File: config.mk
export PLATFORM = asap7
export DESIGN_NAME = keypad_scan
export DESIGN_NICKNAME = d
export VERILOG_FILES = /design/src/rtl/keypad_scan.sv
export SDC_FILE = /design/constraint.sdc
export NUM_CORES = 1
export LEC_CHECK = 0
export CAP_MARGIN = 20
export CORE_ASPECT_RATIO = 0.7
export CORE_UTILIZATION = 45
export CORNER = TC
export CTS_CLUSTER_SIZE = 20
export DETAILED_ROUTE_END_ITERATION = 8
export DONT_BUFFER_PORTS = 1
export HOLD_SLACK_MARGIN = 3.0
export PLACE_DENSITY = 0.59
export RECOVER_POWER = 25
export SLEW_MARGIN = 15
export SYNTH_ARGS = -nofsm -noshare
export SYNTH_HDL_FRONTEND = slang
export SYNTH_SLANG_ARGS = --single-unit
File: constraint.sdc
# times in ps, capacitances in fF
create_clock -name clk -period 840 [get_ports clk]
set_clock_uncertainty 10 [all_clocks]
set_input_delay 126 -clock clk [delete_from_list [all_inputs] [get_ports clk]]
set_output_delay 126 -clock clk [all_outputs]
set_load 2 [all_outputs]
File: src/rtl/keypad_scan.sv
// -----------------------------------------------------------------------------
// keypad_scan
//
// Purpose:
//   Scans a 4x4 matrix keypad one column at a time and turns the raw matrix
//   into debounced, one-cycle key events for the game FSM. This is the input
//   counterpart of the multiplexed 7-segment driver and runs in the same clk
//   domain.
//
//   Each column is driven low for SCAN_DIV clocks. The row lines are sampled
//   at the end of the slot, so they have settled for at least SCAN_DIV-2
//   cycles after the 2-FF synchronizer. Four column slots form one frame.
//   Once a frame is complete, it is reduced to a single candidate key: the
//   lowest pressed code, or "none". A key is accepted only after the same
//   candidate is seen in DEBOUNCE consecutive frames. A release is accepted
//   only after DEBOUNCE consecutive empty frames.
//
// Parameters:
//   SCAN_DIV  clocks per column slot (>= 4)
//   DEBOUNCE  identical frames needed to accept a press or release (1..15)
//
// Ports:
//   clk        system clock
//   rst        synchronous reset, active-high
//   row_in     keypad rows, active-low, asynchronous to clk
//   col_out    column drive, active-low, exactly one bit low
//   key_code   code of the last accepted key (row*4 + col)
//   key_valid  one-cycle pulse when a debounced press is accepted
//   key_held   high while the accepted key is considered pressed
// -----------------------------------------------------------------------------
module keypad_scan #(
    parameter int SCAN_DIV = 1350,
    parameter int DEBOUNCE = 4
) (
    input  logic       clk,
    input  logic       rst,
    input  logic [3:0] row_in,
    output logic [3:0] col_out,
    output logic [3:0] key_code,
    output logic       key_valid,
    output logic       key_held
);

    localparam int                DIV_W    = (SCAN_DIV > 1) ? $clog2(SCAN_DIV) : 1;
    localparam logic [DIV_W-1:0]  DIV_LAST = DIV_W'(SCAN_DIV - 1);
    localparam logic [DIV_W-1:0]  DIV_ONE  = DIV_W'(1);
    localparam logic [3:0]        DEB_MAX  = 4'(DEBOUNCE);

    typedef enum logic [0:0] {
        IDLE    = 1'b0,
        PRESSED = 1'b1
    } state_t;

    // Active-low drive pattern for a column index.
    function automatic logic [3:0] col_drive(input logic [1:0] c);
        logic [3:0] one_hot;
        one_hot = 4'b0001 << c;
        return ~one_hot;
    endfunction

    // Lowest-index pressed key in a frame, returned as {none, code}.
    // The loop runs from high to low so that the smallest code wins.
    function automatic logic [4:0] first_key(input logic [15:0] f);
        logic [4:0] res;
        res = 5'b1_0000;
        for (int i = 15; i >= 0; i--) begin
            if (f[i]) begin
                res = {1'b0, 4'(i)};
            end else begin
                res = res;
            end
        end
        return res;
    endfunction

    // ---------------------------------------------------------------- state
    logic [3:0]       row_meta_r;
    logic [3:0]       row_sync_r;
    logic [DIV_W-1:0] div_r;
    logic [1:0]       col_r;
    logic [15:0]      frame_r;
    logic             eval_r;
    logic             prev_none_r;
    logic [3:0]       prev_code_r;
    logic [3:0]       stab_cnt_r;
    state_t           state_r;

    // ------------------------------------------------------------ combinational
    logic             tick_s;
    logic [15:0]      frame_next_s;
    logic [4:0]       cand_s;
    logic             cand_none_s;
    logic [3:0]       cand_code_s;
    logic             same_s;
    logic [3:0]       cnt_next_s;
    logic             stable_s;

    assign tick_s      = (div_r == DIV_LAST);
    assign cand_s      = first_key(frame_r);
    assign cand_none_s = cand_s[4];
    assign cand_code_s = cand_s[3:0];

    // Two-flop synchronizer for the asynchronous row lines. Its idle value is
    // "nothing pressed".
    always_ff @(posedge clk) begin
        if (rst) begin
            row_meta_r <= 4'b1111;
            row_sync_r <= 4'b1111;
        end else begin
            row_meta_r <= row_in;
            row_sync_r <= row_meta_r;
        end
    end

    // Next frame contents. The buffer is cleared on the evaluation cycle.
    // At the end of a column slot, the four row bits for that column are
    // stored at code positions row*4 + col.
    always_comb begin
        frame_next_s = frame_r;
        if (eval_r) begin
            frame_next_s = 16'h0000;
        end else begin
            frame_next_s = frame_r;
        end
        if (tick_s) begin
            for (int r = 0; r < 4; r++) begin
                frame_next_s[{2'(r), col_r}] = ~row_sync_r[r];
            end
        end else begin
            frame_next_s = frame_next_s;
        end
    end

    // Column divider, column rotation, and frame capture. eval_r flags the
    // cycle right after the column-3 sample, when the frame is complete.
    always_ff @(posedge clk) begin
        if (rst) begin
            div_r   <= '0;
            col_r   <= 2'd0;
            col_out <= 4'b1110;
            frame_r <= 16'h0000;
            eval_r  <= 1'b0;
        end else begin
            frame_r <= frame_next_s;
            eval_r  <= tick_s && (col_r == 2'd3);
            if (tick_s) begin
                div_r   <= '0;
                col_r   <= col_r + 2'd1;
                col_out <= col_drive(col_r + 2'd1);
            end else begin
                div_r   <= div_r + DIV_ONE;
            end
        end
    end

    // Stability bookkeeping: is this frame's candidate the same as the last
    // one? If so, extend the run (saturating); otherwise start a new run at 1.
    // "none" counts as a candidate, so runs of empty frames count too.
    always_comb begin
        same_s = (cand_none_s == prev_none_r) &&
                 (cand_none_s || (cand_code_s == prev_code_r));
        if (same_s) begin
            if (stab_cnt_r >= DEB_MAX) begin
                cnt_next_s = DEB_MAX;
            end else begin
                cnt_next_s = stab_cnt_r + 4'd1;
            end
        end else begin
            cnt_next_s = 4'd1;
        end
        stable_s = (cnt_next_s >= DEB_MAX);
    end

    // Debounce counter and press/release FSM with registered outputs. The FSM
    // acts only on evaluation cycles, so key_valid cannot be high on
    // back-to-back cycles. In PRESSED, a change to another key is tracked by
    // the counter but produces no event. Only a debounced empty run releases.
    always_ff @(posedge clk) begin
        if (rst) begin
            state_r     <= IDLE;
            stab_cnt_r  <= 4'd0;
            prev_none_r <= 1'b1;
            prev_code_r <= 4'd0;
            key_code    <= 4'd0;
            key_valid   <= 1'b0;
            key_held    <= 1'b0;
        end else begin
            key_valid <= 1'b0;
            if (eval_r) begin
                stab_cnt_r  <= cnt_next_s;
                prev_none_r <= cand_none_s;
                prev_code_r <= cand_code_s;
                case (state_r)
                    IDLE: begin
                        if (!cand_none_s && stable_s) begin
                            key_code  <= cand_code_s;
                            key_valid <= 1'b1;
                            key_held  <= 1'b1;
                            state_r   <= PRESSED;
                        end else begin
                            state_r   <= IDLE;
                        end
                    end
                    PRESSED: begin
                        if (cand_none_s && stable_s) begin
                            key_held <= 1'b0;
                            state_r  <= IDLE;
                        end else begin
                            state_r  <= PRESSED;
                        end
                    end
                    default: begin
                        key_held <= 1'b0;
                        state_r  <= IDLE;
                    end
                endcase
            end else begin
                state_r <= state_r;
            end
        end
    end

endmodule
==> summary.md, run 1 <==
| Metric | Value |
|---|---|
| DRT Wirelength | roughly 630 microns |
| DP Worst Slack | between 400 and 500 ps |
| Largest area contributor in the netlist | DFFHQNx1 |
| Final min period | about 380 ps |
| Worst path required time | 886 ps |
| Synth Flop Type | DFFHQNx1 |
| Worst path most repeated cell | AO32x1 |
| CP Capture Point | key_held |
| Startpoint types | register |
| Register area | about 17 sq um |
| Final-report hold violation count | 0 |
| Clock net sink count | 57 |
| Resized Gates After CTS | 0 |
| Initial Utilization | between 40 and 50% |
| Worst reg2reg path depth | 8 |
| R2r endpoint | key_held |
| Crit share post-route | a little under half |
| DP Wirelength | around 440 microns |
| R2r setup slk | between 400 and 500 ps |
| Die area | between 100 and 150 sq um |
| Die width | approximately 13 microns |
| CP peak stage delay | about 78 ps |
| Final nets | ~300 |
| Clk buf depth | 2 |
| Area Growth Syn to Fin | 7.07% |
| Port Buffer Count | 0 |
| Yosys warnings | 1 |
| Synth cell count leaders | DFFHQNx1, INVx1, NAND2x1, OR3x1, AND3x1 |
| CP Buf/Inv Count | 1 |
| Post-synthesis cell count | 299 |
| Diodes inserted | 0 |
| Critical Path, Cell by Cell | AND4x1 -> INVx1 -> AO21x1 -> AO221x2 -> AO32x1 -> OR4x2 -> OR2x2 -> AO32x1 |
| FF-to-FF Start | frame_r[0] |
| M4 wire len | around 44 microns |
| CP startpoint | frame_r[0] |
| Synth unique cells | 31 |
| Worst Tran Pin Value | ~150 ps |
| Crit. path cell count | 8 |
| Share of post-route cells with drive strength above 1 | between 10% and 20% |
| ANT nets after route | 0 |
| Post-synthesis sequential area ratio | a little over two fifths |
| Fraction of registers with async set/reset | 0% |
| Root Driver | BUFx4 |
| Crit end category | register |
| CP top delay family | simple AND/OR/NAND/NOR gates |
| Clock transition at path regs | a little over 20 ps |
| Peak supply drop | approximately 1400 uV |
| Main area contributors after synthesis | DFFHQNx1, NAND2x1, OR3x1 |
| Pre-antenna DRT Iters | 4 |
| Area share of the largest cell type after synthesis | roughly 43% |
| Critical path class | register to register |
| Yosys reg bits | between 50 and 60 |
| Wl on M2 | ~310 microns |
| Slew HR | approximately 53% |
| Vias in the first global route | between 2,000 and 2,500 |
| RD Place Congestion | between 0.5 and 0.6 |
| Lkg Pwr | between 30 and 40 nW |
| Worst-Skew Late Latency | 61 ps |
| M3 wire length | approximately 260 microns |
| H-tree Lvls | 3 |
| HP Class | register to register |
| FILL cells | ~430 |
| Fin Hold WS | approximately 34 ps |
| Multi-input logic area | about 19 sq um |
| TritonCTS clock tree | done |
| Outcome | complete, no violations |
| Post-route DRC | 0 |
| Via count | between 2,000 and 2,500 |
| # rows | 28 |
| CP max FO | 7 |
| Syn avg cell area | about 0.13 sq um |
| CORE AREA | 82.9 sq um |
| Worst Path Arrival | approximately 430 ps |
| Pwr dens | around 3800 nW/um^2 |
| # setup viols final | 0 |
| DRT iter0 DRCs | between 100 and 150 |
| Post-CTS Setup Bufs | 0 |
| I/O pin cnt | 16 |
| Tot GR Track Use | between 6 and 7% |
| Setup ws final | around 460 ps |
| Max frequency | 2600 MHz |
| Most common cell in the netlist | DFFHQNx1 |
| Die H | just under 10 microns |
| Post-Route Setup TNS | 0 ps |
| Dpl cells | roughly 340 |
| Post-Syn Nets | approximately 310 |
| Global route overflow | 0 |
| WL/cell | approximately 1.8 microns |
| TritonCTS Buffers | 9 |
| Final Power | between 0.15 and 0.2 mW |
| Hold path start | row_meta_r[1] |
| Hold_buf cts | 0 |
| Syn Std Cell Area | approximately 38 sq um |
| Non-Filler Instances | between 300 and 400 |
| Slew Viols, Final | 0 |
| Worst path slowest cell | DFFHQNx1 |
| Largest net degree at the start of global routing | 29 |
| RSZ-0062 raised after global routing | false |
| Vias per inst | a little under 7 |
| First-pass GRT wire length | 1040 microns |
| # Max-Cap Violations | 0 |
[how the worst min path moves through the flow]
stage               cells past startpoint             to
floorplan                               1  row_sync_r[0]
global placement                        1  row_sync_r[1]
detailed placement                      1  row_sync_r[0]
CTS                                     1  row_sync_r[3]
global route                            1  row_sync_r[3]
finish                                  1  row_sync_r[1]
[cell type report]
type                       count  share of cell area [%]
sequential                    57                    40.5
clock buffer                  14                    4.54
multi-input combinational    190                    46.3
inverter                      40                    4.26
clock inverter                 2                   0.426
tap                           56                    3.97
[power breakdown]
| group | internal [mW] | leakage (nW) | switching (mW) |
|---|---|---|---|
| registers | 0.0807 | 12.5 | 0.000864 |
| clock network | 0.0426 | 2.64 | 0.0310 |
| logic | 0.00120 | 24.4 | 0.00142 |
| total | 0.125 | 39.5 | 0.0333 |
[sequential cells by signal (all words and copies together) (netlist names)]
name         flops
prev_none_r      1
key_held         1
div_r           11
eval_r           1
row_sync_r       4
key_valid        1
col_out          4
state_r          1
row_meta_r       4
stab_cnt_r       3
frame_r         16
key_code         4
prev_code_r      4
col_r            2
[metrics by stage]
step / utilization [%] / cell area (sq um)
after floorplan: - / 38.4
after global placement: 47.1 / 39.1
after detailed placement: 47.1 / 39.1
after CTS: 49.6 / 41.1
after global routing: 49.6 / 41.1
final: 49.6 / 41.1
[worst reg2reg max path, stage by stage (launching register included)]
cell and delay (ps):
DFFHQNx1 78, AND4x1 52, INVx1 19, AO21x1 30, AO221x2 38, AO32x1 36
OR4x2 55, OR2x2 30, AO32x1 30
[cell usage in the layout (no fill, tap or decap), types with 9 or more instances in the layout]
cell type,netlist,layout
DFFHQNx1,57,57
INVx1,40,40
NAND2x1,37,37
OR3x1,28,28
AND3x1,20,20
AOI21x1,15,15
AO21x1,12,12
AND2x2,11,11
OR2x2,10,10
NOR2x1,9,9
BUFx4,0,9
[per-layer routing]
layer / track usage (%) / part of all wire, % / vias up
M1: - / - / 1006
M2: 16.9 / 50 / 1319
M3: 10.2 / 41 / 78
M4: 3.23 / 7.0 / 15
M5: 1.77 / 1.7 / 0
M6: 0 / 0 / 0
M7: 0 / 0 / -
[kinds of logic after synthesis]
| family | Yosys count | synth area share [%] |
|---|---|---|
| simple gates | 129 | 30.6 |
| flops | 57 | 43.3 |
| buf+inv | 52 | 7.03 |
| xor+xnor | 4 | 1.67 |
| compound gates | 57 | 17.4 |
Power figures use the tool's default switching activity.
==> run 2, diff against run 1 <==
PLACE_DENSITY = 0.61   (was 0.59)
clock period = 315 ps   (was 840 ps; I/O delays follow)
==> summary.md, run 2 (synthesis results as in run 1) <==
| Metric | Value |
|---|---|
| Diodes inserted | 0 (unchanged) |
| ANT nets after route | 0 (unchanged) |
| Crit share post-route | 112% (+66 points) |
| Slew Viols, Final | 0 (unchanged) |
| Peak supply drop | 4310 uV (+210%) |
| FILL cells | 414 (-4.6%) |
| Most frequent cells in the layout | DFFHQNx1, BUFx3, INVx1 |
| Worst Tran Pin Value | 82.5 ps (-69.5 ps) |
| # setup viols final | 10 (+10) |
| DRT Wirelength | 728 microns (+16%) |
| Clock transition at path regs | 21 ps (about the same) |
| Port Buffer Count | 0 (unchanged) |
| TritonCTS clock tree | done |
| Top Registers | frame_r x16, div_r x11 |
| Initial Utilization | 46.3% (unchanged) |
| Share of post-route cells with drive strength above 1 | 34.2% (+15 points) |
| DRT iter0 DRCs | 59 (-44%) |
| Outcome | finished with violations |
| Wl on M2 | 362 microns (+15%) |
| Setup ws final | -37.6 ps (-493 ps) |
| Non-Filler Instances | 421 (+17%) |
| HP Class | input pin to register |
| Vias in the first global route | 2,489 (+11%) |
| Area Growth Syn to Fin | 21.7% |
| R2r setup slk | -38 ps (-493 ps) |
| Fin Hold WS | -29.7 ps (-63.5 ps) |
| Lkg Pwr | 50.6 nW (+28%) |
| Via count | 2,701 (+12%) |
| FF-to-FF Start | frame_r[1] |
| Die area | 127 sq um (unchanged) |
| Worst reg2reg path depth | 8 (unchanged) |
| Vias per inst | 6.42 (-4.7%) |
| R2r endpoint | key_held |
| DP Worst Slack | -34.7 ps (-500 ps) |
| Clock net sink count | 57 (unchanged) |
| RSZ-0062 raised after global routing | true |
| # rows | 28 (unchanged) |
| Startpoint types | register |
| Final-report hold violation count | 18 (+18) |
| Dpl cells | 382 (+11%) |
| Largest net degree at the start of global routing | 29 (unchanged) |
| H-tree Lvls | 3 (unchanged) |
| Critical path class | register to register |
| Final min period | 353 ps (-31.5 ps) |
| RD Place Congestion | 0.555 (+2.3%) |
| Global route overflow | 0 (unchanged) |
| Multi-input logic area | 19.5 sq um (+2.2%) |
| # Max-Cap Violations | 0 (unchanged) |
| Top layer in use | M5 |
| First-pass GRT wire length | 1170 microns (+12%) |
| Register area | 16.6 sq um (unchanged) |
| I/O pin cnt | 16 (unchanged) |
| Max frequency | 2840 MHz (+8.9%) |
| Clk buf depth | 2 (unchanged) |
| Slew HR | 74.2% (+22 points) |
| Hold_buf cts | 19 (+19) |
| WL/cell | 1.73 microns (-1.3%) |
| M3 wire length | 288 microns (+12%) |
| Final nets | 366 (+20%) |
| Worst path required time | 363 ps (-523 ps) |
| Die width | 13.0 microns (unchanged) |
| Worst-Skew Late Latency | 62 ps (about the same) |
| Utilization after layout | 56.4% (+6.8 points) |
| Max FFs per register | 16 (unchanged) |
| Tot GR Track Use | 7.35% (+0.87 points) |
| M4 wire len | 67 microns (+52%) |
| Crit end category | register |
| Failing checks | hold timing, setup timing |
| Most common cell after layout, fill and taps aside | DFFHQNx1 |
| Pwr dens | 9200 nW/um^2 (+140%) |
| Die H | 9.73 microns (unchanged) |
| CORE AREA | 82.9 sq um (unchanged) |
| TritonCTS Buffers | 9 (unchanged) |
| CP max FO | 5 (-2) |
| CP startpoint | frame_r[1] |
| Reg with most FFs | frame_r |
| DP Wirelength | 511 microns (+16%) |
| CP Capture Point | key_held |
| Pre-antenna DRT Iters | 4 (unchanged) |
| Post-route DRC | 0 (unchanged) |
| Root Driver | BUFx4 |
| Worst Path Arrival | 400 ps (-30 ps) |
==> run 2: changes by cell type in the layout (fill, tap and decap cells not counted), moves of 2 or more <==
| cell | change |
|---|---|
| BUFx2 | +20 |
| AND2x2 | -2 |
| BUFx4f | -2 |
| BUFx3 | +43 |
| AND2x4 | +2 |
==> run 2: per-stage QoR <==
stage,cell area [sq um],setup TNS [ps],power [mW]
floorplan,38.7,-186,0.235
global placement,42.6,-186,0.236
detailed placement,42.6,-219,0.236
CTS,46.3,-190,0.432
global route,46.7,-283,0.440
finish,46.7,-210,0.430
==> run 2: report_power, final <==
group / switching (mW) / internal, mW / total [mW]
registers: 0.00170 / 0.215 / 0.217
logic: 0.00573 / 0.00685 / 0.0126
clock network: 0.0817 / 0.118 / 0.200
==> run 2: how the worst min path moves through the flow <==
stage	start	endpoint	slack (ps)	cells past startpoint
global placement	rst	frame_r[3]	36	1
floorplan	row_meta_r[0]	row_sync_r[0]	36	1
finish	rst	col_out[0]	-30	1
CTS	rst	frame_r[2]	-33	1
detailed placement	rst	frame_r[2]	35	1
global route	rst	frame_r[3]	-34	1
==> run 2: layout make-up <==
class                      count  share of cell area [%]
sequential                    57                    35.6
clock buffer                  14                    4.09
inverter                      40                    3.75
tap                           56                    3.50
timing repair buffer          62                    11.0
multi-input combinational    190                    41.7
clock inverter                 2                   0.375
==> run 2: repair_timing <==
item	CTS	global route
gates cloned	0	0
gates resized for setup	1	3
setup buffers	2	3
endpoints found under the hold margin	26	19
pin swaps	15	9
endpoints found under the setup margin	10	25
==> run 2: routing by layer <==
metal  vias up  GRT usage, %
M6           0             0
M1        1130             -
M3         138          11.3
M4          11          3.97
M7           -             0
M5           0          1.06
M2        1422          20.2
==> run 2: worst max-delay path, stage by stage (launching register included) <==
cell and delay [ps]:
DFFHQNx1 64, AND4x2 47, AND3x1 30, AOI22x1 12
AO221x2 38, AO32x1 35, OR4x2 52, OR2x2 29
AO32x1 29
==> run 3, diff against run 2 <==
CORE_ASPECT_RATIO = 0.75   (was 0.7)
PLACE_DENSITY = 0.72   (was 0.61)
clock period = 330 ps   (was 315 ps; I/O delays follow)
==> summary.md, run 3 (synthesis results as in run 1) <==
| Metric | Value |
|---|---|
| Outcome | finished with violations |
| Failing checks | hold timing, setup timing |
| Worst-Skew Late Latency | 62 ps (about the same) |
| Largest net degree at the start of global routing | 29 (unchanged) |
| Critical Path, Cell by Cell | AND4x2 -> OR4x2 -> AO21x1 -> AO221x2 -> AO32x1 -> OR4x2 -> OR2x2 -> AO32x1 |
| Initial Utilization | 46.3% (unchanged) |
| Slew Viols, Final | 0 (unchanged) |
| Area Growth Syn to Fin | 22.4% |
| Final-report hold violation count | 16 (-2) |
| I/O pin cnt | 16 (unchanged) |
| Global route overflow | 0 (unchanged) |
| Root Driver | BUFx2 |
| Startpoint types | register |
| TritonCTS clock tree | done |
| Setup ws final | -19.2 ps (+18.3 ps) |
| RD Place Congestion | 0.529 (-4.7%) |
| TritonCTS Buffers | 9 (unchanged) |
| Clock net sink count | 57 (unchanged) |
| Worst path slowest cell | DFFHQNx1 |
| Post-route DRC | 0 (unchanged) |
| Die area | 127 sq um (-0.16%) |
| Vias in the first global route | 2,583 (+3.8%) |
| Fin Hold WS | -32.5 ps (-2.79 ps) |
| ANT nets after route | 0 (unchanged) |
| Slew HR | 70.6% (-3.6 points) |
| CP top delay family | simple AND/OR/NAND/NOR gates |
| CP max FO | 5 (unchanged) |
| Crit end category | register |
| DRT Wirelength | 663 microns (-8.9%) |
| Clk buf depth | 2 (unchanged) |
| Critical path class | register to register |
| H-tree Lvls | 3 (unchanged) |
| M3 wire length | 288 microns (unchanged) |
| Tot GR Track Use | 6.72% (-0.63 points) |
| Non-Filler Instances | 428 (+1.7%) |
| First-pass GRT wire length | 1120 microns (-4.3%) |
| M4 wire len | 66 microns (-1.5%) |
| HP Class | input pin to register |
| Peak supply drop | 7620 uV (+77%) |
| Max frequency | 2860 MHz (+0.95%) |
| Most frequent cells in the layout | DFFHQNx1, BUFx3, INVx1 |
| # rows | 29 (+3.6%) |
| Port Buffer Count | 0 (unchanged) |
| Max FFs per register | 16 (unchanged) |
| Pwr dens | 8590 nW/um^2 (-6.6%) |
| Die width | 12.7 microns (-2.9%) |
| Worst Path Arrival | 398 ps (-2 ps) |
| Final min period | 349 ps (-3.32 ps) |
| Top Registers | frame_r x16, div_r x11 |
| Post-layout instance area | 47.0 sq um (+0.56%) |
| DP Wirelength | 475 microns (-7.0%) |
| Crit share post-route | 106% (-6.1 points) |
| CORE AREA | 82.9 sq um (unchanged) |
| RSZ-0062 raised after global routing | true |
| Lkg Pwr | 51.1 nW (+1.0%) |
| Final Power | 0.403 mW (-6.1%) |
| Share of post-route cells with drive strength above 1 | 34.9% (+0.62 points) |
| Wl on M2 | 299 microns (-17%) |
| CP peak stage delay | 59 ps (-6 ps) |
| Vias per inst | 6.37 (-0.73%) |
| # setup viols final | 6 (-4) |
| Pre-antenna DRT Iters | 3 (-1) |
| DP Worst Slack | -23.7 ps (+11.0 ps) |
| DRT iter0 DRCs | 46 (-22%) |
| Via count | 2,726 (+0.93%) |
| Dpl cells | 383 (+0.26%) |
| Most common cell after layout, fill and taps aside | DFFHQNx1 |
| CP Buf/Inv Count | 0 (unchanged) |
| WL/cell | 1.55 microns (-10%) |
| Die H | 10.0 microns (+2.8%) |
| Worst path required time | 379 ps (+16 ps) |
| Diodes inserted | 0 (unchanged) |
| # Max-Cap Violations | 0 (unchanged) |
| Clock transition at path regs | 33 ps (+11 ps) |
| Final nets | 371 (+1.4%) |
| Worst Tran Pin Value | 94.1 ps (+11.7 ps) |
| Reg with most FFs | frame_r |
| Dpl cell area | 42.6 sq um (about the same) |
## run 3: cell types whose count changed in the layout (fill, tap and decap cells not counted), sizes merged
cell	delta
BUF	+6
INV	-1
## run 3: final timing paths
check	startpoint	end	slack [ps]	cells after the start
max reg2reg	frame_r[15]	key_held	-19	8
max	frame_r[15]	key_held	-19	8
min reg2reg	row_meta_r[0]	row_sync_r[0]	32	1
min	rst	frame_r[1]	-33	1
## run 3: cell type report
cell class              count  area [sq um]
flip-flops and latches     57          16.6
well taps                  58          1.69
clock buffers              15          1.95
clock inverters             1         0.102
inverters                  40          1.75
fillers                   410          35.9
multi-input cells         190          19.3
repair buffers             67          5.50
## run 3: power breakdown
group          switching (mW)  leakage, nW  internal (mW)
clock network          0.0786         2.65          0.108
registers             0.00199         12.5          0.205
logic                 0.00448         36.0        0.00527
total                  0.0850         51.1          0.318
## run 3: repair_timing
action / in CTS / in global routing
hold buffers: 23 / 1
cloned: 0 / 0
setup buffers: 4 / 1
endpoints found under the hold margin: 26 / 22
pin swaps: 12 / 13
endpoints found under the setup margin: 8 / 11
gates resized for setup: 1 / 1
## run 3: per-stage QoR
step	util [%]	setup TNS, ps
after floorplan	-	-81.0
after global placement	51.4	-75.8
after detailed placement	51.4	-112
after CTS	56.4	-71.8
after global routing	56.7	-118
final	56.7	-63.5
## run 3: metal layers
metal  part of all wire, %  vias to the layer above  GRT usage (%)
M1                       -                     1140              -
M3                      43                      120           12.2
M2                      45                     1456           15.9
M7                       0                        -              0
M5                     1.2                        0           1.63
M6                       0                        0              0
M4                      10                       10           3.12
